`src/rtl/divider.sv`:
```
// Multi-cycle 32-bit integer divider: radix-2 restoring iteration on operand
// magnitudes, one quotient bit per cycle, sign correction when results are loaded.
module divider (
    input  logic        clock,
    input  logic        reset,
    input  logic [31:0] input_a,
    input  logic [31:0] input_b,
    input  logic        signed_a,
    input  logic        signed_b,
    input  logic        enable,
    output logic [31:0] output_quotient,
    output logic [31:0] output_remainder,
    output logic        data_valid
);

    typedef enum logic [1:0] {
        IDLE = 2'd0,
        BUSY = 2'd1,
        DONE = 2'd2
    } state_t;

    state_t      state_reg;
    logic [4:0]  count_reg;
    logic [31:0] dividend_reg;
    logic [31:0] divisor_reg;
    logic [31:0] quotient_reg;
    logic [32:0] partial_reg;
    logic [31:0] raw_a_reg;
    logic        neg_a_reg;
    logic        neg_b_reg;
    logic        div_zero_reg;

    // Capture-time operand decode
    logic        neg_a_next;
    logic        neg_b_next;
    logic [31:0] mag_a_next;
    logic [31:0] mag_b_next;

    assign neg_a_next = signed_a & input_a[31];
    assign neg_b_next = signed_b & input_b[31];
    // 0x80000000 negates to itself, which read unsigned is exactly 2^31
    assign mag_a_next = neg_a_next ? (~input_a + 32'd1) : input_a;
    assign mag_b_next = neg_b_next ? (~input_b + 32'd1) : input_b;

    // One restoring step
    logic [32:0] shifted;
    logic [32:0] diff;
    logic        fits;
    logic [32:0] partial_next;
    logic [31:0] quotient_next;

    assign shifted       = {partial_reg[31:0], dividend_reg[31]};
    assign diff          = shifted - {1'b0, divisor_reg};
    assign fits          = (shifted >= {1'b0, divisor_reg});
    assign partial_next  = fits ? diff : shifted;
    assign quotient_next = {quotient_reg[30:0], fits};

    // Final result selection, used only on the last step
    logic [31:0] q_mag;
    logic [31:0] r_mag;
    logic [31:0] q_final;
    logic [31:0] r_final;

    assign q_mag = quotient_next;
    assign r_mag = partial_next[31:0];

    always_comb begin
        q_final = q_mag;
        r_final = r_mag;
        if (div_zero_reg) begin
            q_final = 32'hFFFF_FFFF;
            r_final = raw_a_reg;
        end else begin
            if (neg_a_reg ^ neg_b_reg)
                q_final = ~q_mag + 32'd1;
            if (neg_a_reg)
                r_final = ~r_mag + 32'd1;
        end
    end

    always_ff @(posedge clock) begin
        if (reset) begin
            state_reg        <= IDLE;
            count_reg        <= 5'd0;
            dividend_reg     <= 32'd0;
            divisor_reg      <= 32'd0;
            quotient_reg     <= 32'd0;
            partial_reg      <= 33'd0;
            raw_a_reg        <= 32'd0;
            neg_a_reg        <= 1'b0;
            neg_b_reg        <= 1'b0;
            div_zero_reg     <= 1'b0;
            output_quotient  <= 32'd0;
            output_remainder <= 32'd0;
            data_valid       <= 1'b0;
        end else begin
            case (state_reg)
                IDLE: begin
                    data_valid <= 1'b0;
                    if (enable) begin
                        state_reg    <= BUSY;
                        count_reg    <= 5'd0;
                        dividend_reg <= mag_a_next;
                        divisor_reg  <= mag_b_next;
                        quotient_reg <= 32'd0;
                        partial_reg  <= 33'd0;
                        raw_a_reg    <= input_a;
                        neg_a_reg    <= neg_a_next;
                        neg_b_reg    <= neg_b_next;
                        div_zero_reg <= (input_b == 32'd0);
                    end
                end
                BUSY: begin
                    dividend_reg <= {dividend_reg[30:0], 1'b0};
                    partial_reg  <= partial_next;
                    quotient_reg <= quotient_next;
                    count_reg    <= count_reg + 5'd1;
                    if (count_reg == 5'd31) begin
                        state_reg        <= DONE;
                        output_quotient  <= q_final;
                        output_remainder <= r_final;
                        data_valid       <= 1'b1;
                    end
                end
                DONE: begin
                    state_reg  <= IDLE;
                    count_reg  <= 5'd0;
                    data_valid <= 1'b0;
                end
                default: begin
                    state_reg  <= IDLE;
                    count_reg  <= 5'd0;
                    data_valid <= 1'b0;
                end
            endcase
        end
    end

endmodule

```
`config.mk`:
```
export PLATFORM = ihp-sg13g2
export DESIGN_NAME = divider
export DESIGN_NICKNAME = d
export VERILOG_FILES = /design/src/rtl/divider.sv
export SDC_FILE = /design/constraint.sdc
export NUM_CORES = 1
export LEC_CHECK = 0
export BUFFER_PORTS_ARGS = -buffer_cell sg13g2_buf_2
export CAP_MARGIN = 20
export CORE_UTILIZATION = 61
export DETAILED_ROUTE_END_ITERATION = 10
export PLACE_DENSITY_LB_ADDON = 0.05
export SYNTH_ARGS = -nofsm -noshare
export SYNTH_HDL_FRONTEND = slang
export SYNTH_SLANG_ARGS = --single-unit
export TNS_END_PERCENT = 10
```
`constraint.sdc`:
```
create_clock -name clock -period 3.6 [get_ports clock]
set_input_delay 0.54 -clock clock [delete_from_list [all_inputs] [get_ports clock]]
set_output_delay 0.54 -clock clock [all_outputs]
set_load 0.05 [all_outputs]
```
======== Yosys cells after proc, flatten, opt, wreduce, memory -nomap -nowiden ========
Index checks and enable logic that the tools add are counted.
word-level totals
  logic and storage cells ................. 58
  output and inout port bits .............. 65
  register bits ........................... 234
  input bits .............................. 69
cells by class
  reductions and logical operators ........ 8
  equality and inequality tests ........... 4
  order comparisons ....................... 1
  bitwise gates (word level) .............. 8
  add/subtract/negate cells ............... 6
  muxes and demuxes ....................... 18
operators by type and width
  operator                                              number
  two-way mux 32 bit                                    9
  adder 32 x 1 -> 32 bit (second input constant)        4
  NOT 32 bit                                            4
  one-hot mux 32 bit (2 select lines)                   2
  one-hot mux 31 bit (2 select lines)                   1
  greater-or-equal comparator 33 x 32 -> 1 bit          1
  logical NOT 32 bit                                    1
  subtractor 32 bit                                     1
  two-way mux 31 bit                                    1
  one-hot mux 5 bit (2 select lines)                    1
  AND reduction 2 bit                                   4
  adder 5 x 1 -> 5 bit (second input constant)          1
  equality test 5 bit (second input constant)           1
  two-way mux 5 bit                                     1
  two-way mux 2 bit                                     2
  != test 2 bit (second input constant)                 2
  one-hot mux 2 bit (2 select lines)                    1
  AND 1 bit                                             2
  equality test 2 x 1 -> 1 bit (second input constant)  1
  logical NOT 2 bit                                     1
  nonzero test 2 bit                                    1
  OR reduction 2 bit                                    1
  NOT 1 bit                                             1
  bitwise XOR 1 bit                                     1

======== Depth between registers and ports, before layout ========
Gate-level depths: netlist of run 1.
  word-level depth ........................ 6
  depth in mapped cells ................... 23
  mapped depth without buffers ............ 14

======== Least setup slack after synthesis of run 1 ========
Ideal clock, no wire load.
  path kind ............................... flip-flop to flip-flop
  from .................................... register divisor_reg[0]
  to ...................................... register output_remainder[31]
  buffers on the path ..................... 5
  required time ........................... 3.482 ns
  arrival ................................. 2.696 ns
  period minus slack after synthesis ...... 2.814 ns
  path slack .............................. 0.786 ns
  cell stages (with the launch flop) ...... 20
  path through ............................ dfrbpq_1 buf_16 nor2b_2 a21oi_2 a221oi_1 nand3_1 buf_4 a21o_2 buf_8 a221oi_1 mux2_1 nor4_2 nand3_1 buf_4 or4_1 nor3_2 nand3_1 buf_4 or4_1 and4_1
between the ends
  cells in the longest elaborated chain, start to end .. 6
  elaborated cells on any way between the ends .. 7
  classes of those cells .................. add/sub (2); order compare (1); mux (3); bitwise (1)
RTL lines
  item                                                                               line    text
  start, declared                                                                    25      logic [31:0] divisor_reg;
  start signal, assigned                                                             104     divisor_reg <= mag_b_next;
  subtractor 32 bit or greater-or-equal comparator 33 x 32 -> 1 bit (tied branches)  53, 54
  two-way mux 32 bit *                                                               55      assign partial_next = fits ? diff : shifted;
  NOT 32 bit                                                                         77      r_final = ~r_mag + 32'd1;
  adder 32 x 1 -> 32 bit                                                             77
  two-way mux 32 bit *                                                               76      if (neg_a_reg)
  two-way mux 32 bit *                                                               70      if (div_zero_reg) begin
  end signal, assigned                                                               121     output_remainder <= r_final;
  end, declared                                                                      12      output logic [31:0] output_remainder,
Every way passes the cells marked *; elsewhere a longest branch is shown, timed or not.
A chain may end at the register's enable or synchronous reset.

======== Worst setup path in the final report of run 1 ========
  from .................................... register partial_reg[7]
  to ...................................... register output_remainder[31]
between the ends
  cells in the longest elaborated chain, start to end .. 6
  elaborated cells on any way between the ends .. 7
  classes of those cells .................. add/sub (2); order compare (1); mux (3); bitwise (1)
RTL lines
  item                                                                               line    text
  start, declared                                                                    27      logic [32:0] partial_reg;
  start signal, assigned                                                             115     partial_reg <= partial_next;
  subtractor 32 bit or greater-or-equal comparator 33 x 32 -> 1 bit (tied branches)  53, 54
  two-way mux 32 bit *                                                               55
  NOT 32 bit                                                                         77
  adder 32 x 1 -> 32 bit                                                             77
  two-way mux 32 bit *                                                               76
  two-way mux 32 bit *                                                               70
Marked as above.

==> results of run 1 <==
[per-stage QoR]
step / cell area, µm² / hold slack, ps / cells / power [mW]
after floorplan: 30900 / 275 / 2343 / 4.32
after global placement: 30900 / 287 / 2366 / 4.44
after detailed placement: 30900 / 289 / 2366 / 4.46
after CTS: 32700 / 296 / 2408 / 6.75
after global routing: 32700 / 310 / 2410 / 6.96
final: 32700 / 297 / 2410 / 6.75
[power by group through the flow]
stage	Combinational [mW]	Sequential (mW)	Clock [mW]
after floorplan	0.608	3.71	0
after global placement	0.688	3.75	0
after detailed placement	0.703	3.76	0
after CTS	0.707	3.73	2.31
after global routing	0.808	3.74	2.42
final	0.722	3.73	2.30
[cell usage in the layout (no fill, tap or decap), drive strengths merged, types with 19 or more instances in the layout]
cell	n
nor2b	39
nand4	26
xnor2	122
a221oi	25
a21oi	208
o21ai	195
a21o	19
nand2	204
xor2	46
and2	21
nand3	59
nor4	29
buf	344
tiehi	234
dfrbpq	234
inv	108
nand2b	54
a22oi	66
or2	21
and3	23
nor2	174
nor3	100
[worst max-delay path by stage]
stage	end	slack (ps)	depth (start not counted)
after floorplan	output_remainder[31]	790	19
after global placement	output_remainder[31]	370	14
after detailed placement	output_remainder[31]	270	14
after CTS	output_remainder[31]	250	14
after global routing	output_quotient[29]	30	15
final	output_remainder[31]	300	15
[layer usage]
layer / part of all wire (%) / track usage [%] / vias up
Metal1: - / - / 7613
Metal2: 53 / 31.3 / 6612
Metal3: 42 / 18.0 / 478
Metal4: 5.0 / 0.645 / 0
Metal5: 0 / 0 / -
[layout make-up]
cell class              count  share of cell area, %
repair buffers            302                   7.49
multi-input cells        1490                   45.2
inverters                 108                   1.80
clock buffers              42                   5.23
flip-flops and latches    234                   35.1
tie cells                 234                   5.20
[cells by family (layout without fill, tap and decap cells)]
| kind of cell | after synthesis | count (layout) | synth area share [%] |
|---|---|---|---|
| xor+xnor | 168 | 168 | 8.34 |
| simple gates | 797 | 797 | 24.3 |
| flops | 234 | 234 | 39.2 |
| compound gates | 513 | 513 | 17.1 |
| mux | 12 | 12 | 0.744 |
| other cells | 1 | 234 | 0.0248 |
| buf+inv | 385 | 452 | 10.3 |
[worst min-delay path: cells and delay by family, from the launching register on]
kind,cells,cell delay [ps]
flops,1,170
simple gates,1,30
compound gates,1,50
[repair_timing]
action / in CTS / in global routing
setup buffers: 0 / 2
hold buffers: 0 / 0
resized for setup: 0 / 1
setup endpoints to repair: 0 / 3
==> metrics.txt, run 1 <==
# TYPE chip_impl_metric gauge
chip_impl_metric{name="worst_slew_pin_tran",unit="ps"} 506
chip_impl_metric{name="grt_max_degree",unit=""} 9
chip_impl_metric{name="finalHoldViolations",unit=""} 0
chip_impl_metric{name="p_comb_share",unit="%"} 10.7
chip_impl_metric{name="share_of_layout_cells_above_drive_strength_1",unit="%"} 8.55
chip_impl_metric{name="die-area",unit="mm²"} 0.0645
chip_impl_metric{name="drv.max_cap_violation_count",unit=""} 0
chip_impl_info{name="synth_area_leader_cell",value="dfrbpq_1"} 1
chip_impl_metric{name="wl_per_cell",unit="µm"} 24.8
chip_impl_info{name="r2r_end",value="output_remainder[31]"} 1
chip_impl_metric{name="port-buffer-count",unit=""} 133
chip_impl_metric{name="detail_route.wirelength.metal2",unit="µm"} 31600
chip_impl_metric{name="syn_avg_cell_area",unit="µm²"} 13.9
chip_impl_metric{name="finalSetupTns",unit="ps"} 0
chip_impl_metric{name="detailroute.wirelength.metal3",unit="µm"} 25200
chip_impl_metric{name="metal4WireLength",unit="µm"} 2990
chip_impl_metric{name="layout_setup_ws",unit="ps"} 304
chip_impl_info{name="yosys_most_used_dff",value="dfrbpq_1"} 1
chip_impl_info{name="clk_root_buffer_cell",value="buf_8"} 1
chip_impl_metric{name="final_core_utilization",unit="%"} 69.4
chip_impl_metric{name="first_iter_violations",unit=""} 966
chip_impl_metric{name="post-synth-top-area-fraction",unit="%"} 39.2
chip_impl_metric{name="cts_buffer_count",unit=""} 39
chip_impl_metric{name="ys_types",unit=""} 39
chip_impl_metric{name="crit_buf_inv",unit=""} 1
chip_impl_metric{name="maxClockFrequency",unit="MHz"} 303
chip_impl_metric{name="crit_path_max_fanout",unit=""} 8
chip_impl_metric{name="power.internal",unit="mW"} 5.44
chip_impl_metric{name="yosys_warnings",unit=""} 1
chip_impl_metric{name="initial_utilization",unit="%"} 62.2
chip_impl_metric{name="placeableCoreArea",unit="mm²"} 0.0471
chip_impl_metric{name="die_w",unit="µm"} 254
chip_impl_metric{name="antenna_cells",unit=""} 0
chip_impl_metric{name="viasPerCell",unit=""} 6.10
chip_impl_metric{name="cts.path.max_buffers",unit=""} 3
chip_impl_info{name="end_kind",value="register"} 1
chip_impl_info{name="outcome",value="finished clean"} 1
chip_impl_info{name="hold_path_class",value="reg -> reg"} 1
chip_impl_info{name="worstHoldEndpoint",value="raw_a_reg[28]"} 1
chip_impl_info{name="critPathLaunchType",value="register"} 1
chip_impl_metric{name="layout_worst_path_cycle_share",unit="%"} 91.5
chip_impl_metric{name="fill_cells",unit=""} 2427
chip_impl_metric{name="flow.area_growth_from_synthesis",unit="%"} 11.7
chip_impl_metric{name="ios",unit=""} 134
chip_impl_metric{name="reg2reg_setup_slack",unit="ps"} 300
chip_impl_info{name="crit_chain",value="nor2b_1 -> a221oi_1 -> a221oi_1 -> nor2_1 -> a21oi_2 -> a21oi_2 -> buf_1 -> nor3_2 -> xnor2_1 -> and4_1 -> nand3_1 -> nor3_2 -> nand3_1 -> or4_1 -> and4_1"} 1
chip_impl_metric{name="htreeDepth",unit=""} 3
chip_impl_metric{name="p_seq_share",unit="%"} 55.3
chip_impl_info{name="rsz0062_at_grt",value="false"} 1
chip_impl_metric{name="synth_seq_area_share",unit="%"} 39.2
chip_impl_info{name="critPathKind",value="reg -> reg"} 1
chip_impl_metric{name="num_rows",unit=""} 57
chip_impl_metric{name="grt_first_pass_wirelength",unit="µm"} 94600
chip_impl_metric{name="syn-cell-area",unit="mm²"} 0.0293
chip_impl_info{name="holdCritStartpoint",value="raw_a_reg[28]"} 1
chip_impl_metric{name="tritoncts_num_sinks",unit=""} 234
chip_impl_info{name="synthTopCellsByArea",value="dfrbpq_1, a21oi_1, xnor2_1, o21ai_1, buf_1"} 1
chip_impl_metric{name="hold_path_cell_cnt",unit=""} 2
chip_impl_metric{name="antenna_found_initial",unit=""} 0
chip_impl_metric{name="report.final.setup_viol",unit=""} 0
chip_impl_metric{name="route.detailed.drc",unit=""} 0
chip_impl_metric{name="postRouteAntennaNets",unit=""} 0
chip_impl_metric{name="floorplan.die.height",unit="µm"} 254
chip_impl_metric{name="detail_route.first_pass.iterations",unit=""} 5
chip_impl_metric{name="worst_stage_delay_on_the_critical_path",unit="ps"} 290
chip_impl_metric{name="worst_slew_margin_rel",unit="%"} 79.8
chip_impl_info{name="regToRegStartpoint",value="partial_reg[7]"} 1
chip_impl_metric{name="sequential_cell_area",unit="mm²"} 0.0115
chip_impl_metric{name="global_route.overflow_total",unit=""} 0
chip_impl_metric{name="vdd_ir_drop_max",unit="mV"} 4.78
chip_impl_metric{name="final_weighted_congestion_in_routability_driven_placement",unit=""} 0.532
chip_impl_metric{name="p_sw",unit="mW"} 1.31
chip_impl_metric{name="insertion_delay",unit="ps"} 300
chip_impl_metric{name="dp_hpwl",unit="µm"} 47800
chip_impl_metric{name="routed-via-count",unit=""} 14700
chip_impl_metric{name="first_global_vias",unit=""} 14600
chip_impl_metric{name="reg2regPathDepth",unit=""} 15
chip_impl_metric{name="multi_input_area",unit="mm²"} 0.0148
chip_impl_metric{name="power.switching_fraction",unit="%"} 19.4
chip_impl_metric{name="tapcell.inserted",unit=""} 0
chip_impl_metric{name="globalRouteTotalUtil",unit="%"} 12.1
chip_impl_metric{name="leakage_component_of_the_power",unit="nW"} 1040
chip_impl_info{name="top_cell_types_by_occurrence_after_synthesis",value="dfrbpq_1, buf_1, nand2_1, a21oi_1, o21ai_1"} 1
chip_impl_metric{name="clkSlewWorstSetupHoldPaths",unit="ps"} 20
chip_impl_info{name="cpLargestDelayFamily",value="simple AND/OR/NAND/NOR gates"} 1
chip_impl_metric{name="worst-endpoint-arrival",unit="ps"} 3480
chip_impl_metric{name="pre_cts_ws",unit="ps"} 274
chip_impl_info{name="critPathSlowestCell",value="nand3_1"} 1
chip_impl_metric{name="syn-instance-count",unit=""} 2110
chip_impl_metric{name="crit_required",unit="ps"} 3780
chip_impl_metric{name="finalWirelength",unit="µm"} 59800
chip_impl_metric{name="final-max-slew-violation-count",unit=""} 0
chip_impl_info{name="yosys.cell_count.top_type",value="dfrbpq_1"} 1
chip_impl_metric{name="clockPowerShare",unit="%"} 34.0
chip_impl_metric{name="min_period",unit="ps"} 3300
chip_impl_metric{name="number_of_max_fanout_violations_in_the_final_report",unit=""} 0
chip_impl_info{name="tritoncts",value="built"} 1
chip_impl_info{name="origin_of_the_worst_setup_path",value="partial_reg[7]"} 1
chip_impl_metric{name="finalNetCount",unit=""} 2478
chip_impl_metric{name="seq_cells_post_synth",unit=""} 234
chip_impl_metric{name="power_density",unit="mW/mm²"} 207
chip_impl_metric{name="finalClockSkew",unit="ps"} 14.4
Power figures use the tool's default switching activity.
==> run 2, diff against run 1 <==
CORE_UTILIZATION = 35   (was 61)
REMOVE_ABC_BUFFERS = 1   (was not set)
==> metrics.txt, run 2 (synthesis results as in run 1) <==
# TYPE chip_impl_metric gauge
chip_impl_metric{name="first_global_vias",unit=""} 15000
chip_impl_metric{name="placeableCoreArea",unit="mm²"} 0.0829
chip_impl_metric{name="crit_path_max_fanout",unit=""} 8
chip_impl_metric{name="finalWirelength",unit="µm"} 67700
chip_impl_metric{name="final_cells",unit=""} 2423
chip_impl_metric{name="reg2reg_setup_slack",unit="ps"} 380
chip_impl_metric{name="ios",unit=""} 134
chip_impl_metric{name="p_total",unit="mW"} 7.06
chip_impl_info{name="critPathSlowestCell",value="nand3_1"} 1
chip_impl_metric{name="antenna_found_initial",unit=""} 0
chip_impl_metric{name="multi_input_area",unit="mm²"} 0.0148
chip_impl_metric{name="sequential_cell_area",unit="mm²"} 0.0115
chip_impl_metric{name="detailroute.wirelength.metal3",unit="µm"} 29500
chip_impl_metric{name="final-max-slew-violation-count",unit=""} 0
chip_impl_metric{name="placed_cells_incl_taps",unit=""} 2380
chip_impl_info{name="hold_path_class",value="reg -> reg"} 1
chip_impl_metric{name="crit_required",unit="ps"} 3750
chip_impl_metric{name="power_density",unit="mW/mm²"} 214
chip_impl_info{name="critPathLaunchType",value="register"} 1
chip_impl_metric{name="insertion_delay",unit="ps"} 270
chip_impl_metric{name="globalRouteTotalUtil",unit="%"} 8.37
chip_impl_metric{name="share_of_layout_cells_above_drive_strength_1",unit="%"} 8.63
chip_impl_metric{name="htreeDepth",unit=""} 3
chip_impl_metric{name="grt_first_pass_wirelength",unit="µm"} 104000
chip_impl_metric{name="global_route.overflow_total",unit=""} 0
chip_impl_metric{name="cts.path.max_buffers",unit=""} 3
chip_impl_metric{name="worst-endpoint-arrival",unit="ps"} 3370
chip_impl_info{name="critPathKind",value="reg -> reg"} 1
chip_impl_info{name="layout_common_cells",value="dfrbpq_1, tiehi, nand2_1, a21oi_1, o21ai_1"} 1
chip_impl_info{name="end_kind",value="register"} 1
chip_impl_metric{name="min_period",unit="ps"} 3220
chip_impl_metric{name="leakage_component_of_the_power",unit="nW"} 3230
chip_impl_metric{name="initial_utilization",unit="%"} 35.3
chip_impl_metric{name="cts_hold_repair.buffers",unit=""} 0
chip_impl_metric{name="final_core_utilization",unit="%"} 39.8
chip_impl_metric{name="dp_hpwl",unit="µm"} 54600
chip_impl_metric{name="crit_buf_inv",unit=""} 1
chip_impl_info{name="clk_root_buffer_cell",value="buf_16"} 1
chip_impl_metric{name="worst_stage_delay_on_the_critical_path",unit="ps"} 310
chip_impl_metric{name="viasPerCell",unit=""} 5.92
chip_impl_metric{name="cts_setup_buffers",unit=""} 0
chip_impl_metric{name="worst_hold_slack",unit="ps"} 296
chip_impl_metric{name="fill_cells",unit=""} 5401
chip_impl_metric{name="grt_max_degree",unit=""} 9
chip_impl_metric{name="routed-via-count",unit=""} 14300
chip_impl_metric{name="post_cts_resized",unit=""} 0
chip_impl_metric{name="drv.max_cap_violation_count",unit=""} 0
chip_impl_metric{name="number_of_max_fanout_violations_in_the_final_report",unit=""} 0
chip_impl_metric{name="tapcell.inserted",unit=""} 0
chip_impl_metric{name="cts_buffer_count",unit=""} 39
chip_impl_metric{name="layout_worst_path_cycle_share",unit="%"} 89.4
chip_impl_metric{name="die_w",unit="µm"} 324
chip_impl_info{name="outcome",value="finished clean"} 1
chip_impl_metric{name="worst_slew_pin_tran",unit="ps"} 658
chip_impl_info{name="path_common_cell",value="nand3_1"} 1
chip_impl_metric{name="detail_route.first_pass.iterations",unit=""} 5
chip_impl_metric{name="floorplan.die.height",unit="µm"} 324
chip_impl_metric{name="clkSlewWorstSetupHoldPaths",unit="ps"} 20
chip_impl_metric{name="wl_per_cell",unit="µm"} 27.9
chip_impl_info{name="crit_chain",value="nor2b_2 -> a21oi_2 -> a221oi_1 -> nand3_1 -> a21o_2 -> a221oi_1 -> mux2_1 -> nor4_2 -> nand3_1 -> or4_1 -> nor3_2 -> nand3_1 -> buf_1 -> or4_1 -> and3_1"} 1
chip_impl_metric{name="pre_cts_ws",unit="ps"} 361
chip_impl_metric{name="flow.area_growth_from_synthesis",unit="%"} 12.7
chip_impl_metric{name="vdd_ir_drop_max",unit="mV"} 3.15
chip_impl_metric{name="postRouteAntennaNets",unit=""} 0
chip_impl_metric{name="die-area",unit="mm²"} 0.105
chip_impl_metric{name="num_rows",unit=""} 76
chip_impl_metric{name="worst_slew_margin_rel",unit="%"} 73.8
chip_impl_metric{name="metal4WireLength",unit="µm"} 1220
chip_impl_metric{name="finalClockSkew",unit="ps"} 8.02
chip_impl_info{name="rsz0062_at_grt",value="false"} 1
chip_impl_metric{name="first_iter_violations",unit=""} 689
chip_impl_metric{name="route.detailed.drc",unit=""} 0
chip_impl_info{name="cpLargestDelayFamily",value="simple AND/OR/NAND/NOR gates"} 1
chip_impl_metric{name="finalNetCount",unit=""} 2490
chip_impl_metric{name="final_weighted_congestion_in_routability_driven_placement",unit=""} 0.505
chip_impl_metric{name="finalHoldViolations",unit=""} 0
chip_impl_metric{name="layout_setup_ws",unit="ps"} 380
chip_impl_metric{name="tritoncts_num_sinks",unit=""} 234
chip_impl_metric{name="port-buffer-count",unit=""} 133
chip_impl_metric{name="maxClockFrequency",unit="MHz"} 311
chip_impl_metric{name="detail_route.wirelength.metal2",unit="µm"} 37000
chip_impl_metric{name="report.final.setup_viol",unit=""} 0
chip_impl_info{name="tritoncts",value="built"} 1
[run 2: cell count changes in the layout (fill, tap and decap cells not counted)]
| cell | before | now |
|---|---|---|
| nand2_2 | 1 | 0 |
| buf_8 | 9 | 1 |
| buf_1 | 165 | 173 |
| buf_16 | 33 | 42 |
| buf_2 | 136 | 139 |
| nand2_1 | 203 | 204 |
| antennanp | 0 | 1 |
[run 2: path summary, 6_finish.rpt]
check / start / endpoint / depth (start not counted)
worst max-delay path: divisor_reg[0] / output_remainder[30] / 15
worst min-delay path: raw_a_reg[25] / raw_a_reg[25] / 2
worst max register to register: divisor_reg[0] / output_remainder[30] / 15
worst min register to register: raw_a_reg[25] / raw_a_reg[25] / 2
[run 2: report_power, final]
group | switching [mW] | total (mW) | internal [mW]
logic | 0.479 | 0.744 | 0.264
registers | 0.0675 | 3.73 | 3.66
clock network | 0.882 | 2.58 | 1.70
[run 2: metal layers]
metal | up-vias | global-route usage, % | part of all wire (%)
Metal5 | - | 0 | 0
Metal4 | 0 | 0 | 1.8
Metal3 | 188 | 13.2 | 44
Metal2 | 6513 | 21.0 | 55
Metal1 | 7647 | - | -
[run 2: area by class of cell]
| type | count | share of cell area, % |
|---|---|---|
| multi-input combinational | 1490 | 44.8 |
| sequential | 234 | 34.8 |
| timing repair buffer | 314 | 7.75 |
| clock buffer | 42 | 5.78 |
| tie | 234 | 5.15 |
| inverter | 108 | 1.79 |
| antenna | 1 | 0.0165 |
[run 2: worst reg2reg max path: stages, from the launching register on]
cell and delay [ps]:
dfrbpq_1 240, nor2b_2 180, a21oi_2 90, a221oi_1 230, nand3_1 310, a21o_2 240
a221oi_1 300, mux2_1 230, nor4_2 180, nand3_1 200, or4_1 220, nor3_2 120
nand3_1 160, buf_1 150, or4_1 170, and3_1 80
[run 2: metrics by stage]
| step | TNS (ps) | cell area (µm²) |
|---|---|---|
| after floorplan | -5560 | 28500 |
| after global placement | 0 | 31100 |
| after detailed placement | 0 | 31100 |
| after CTS | 0 | 33000 |
| after global routing | 0 | 33000 |
| final | 0 | 33000 |
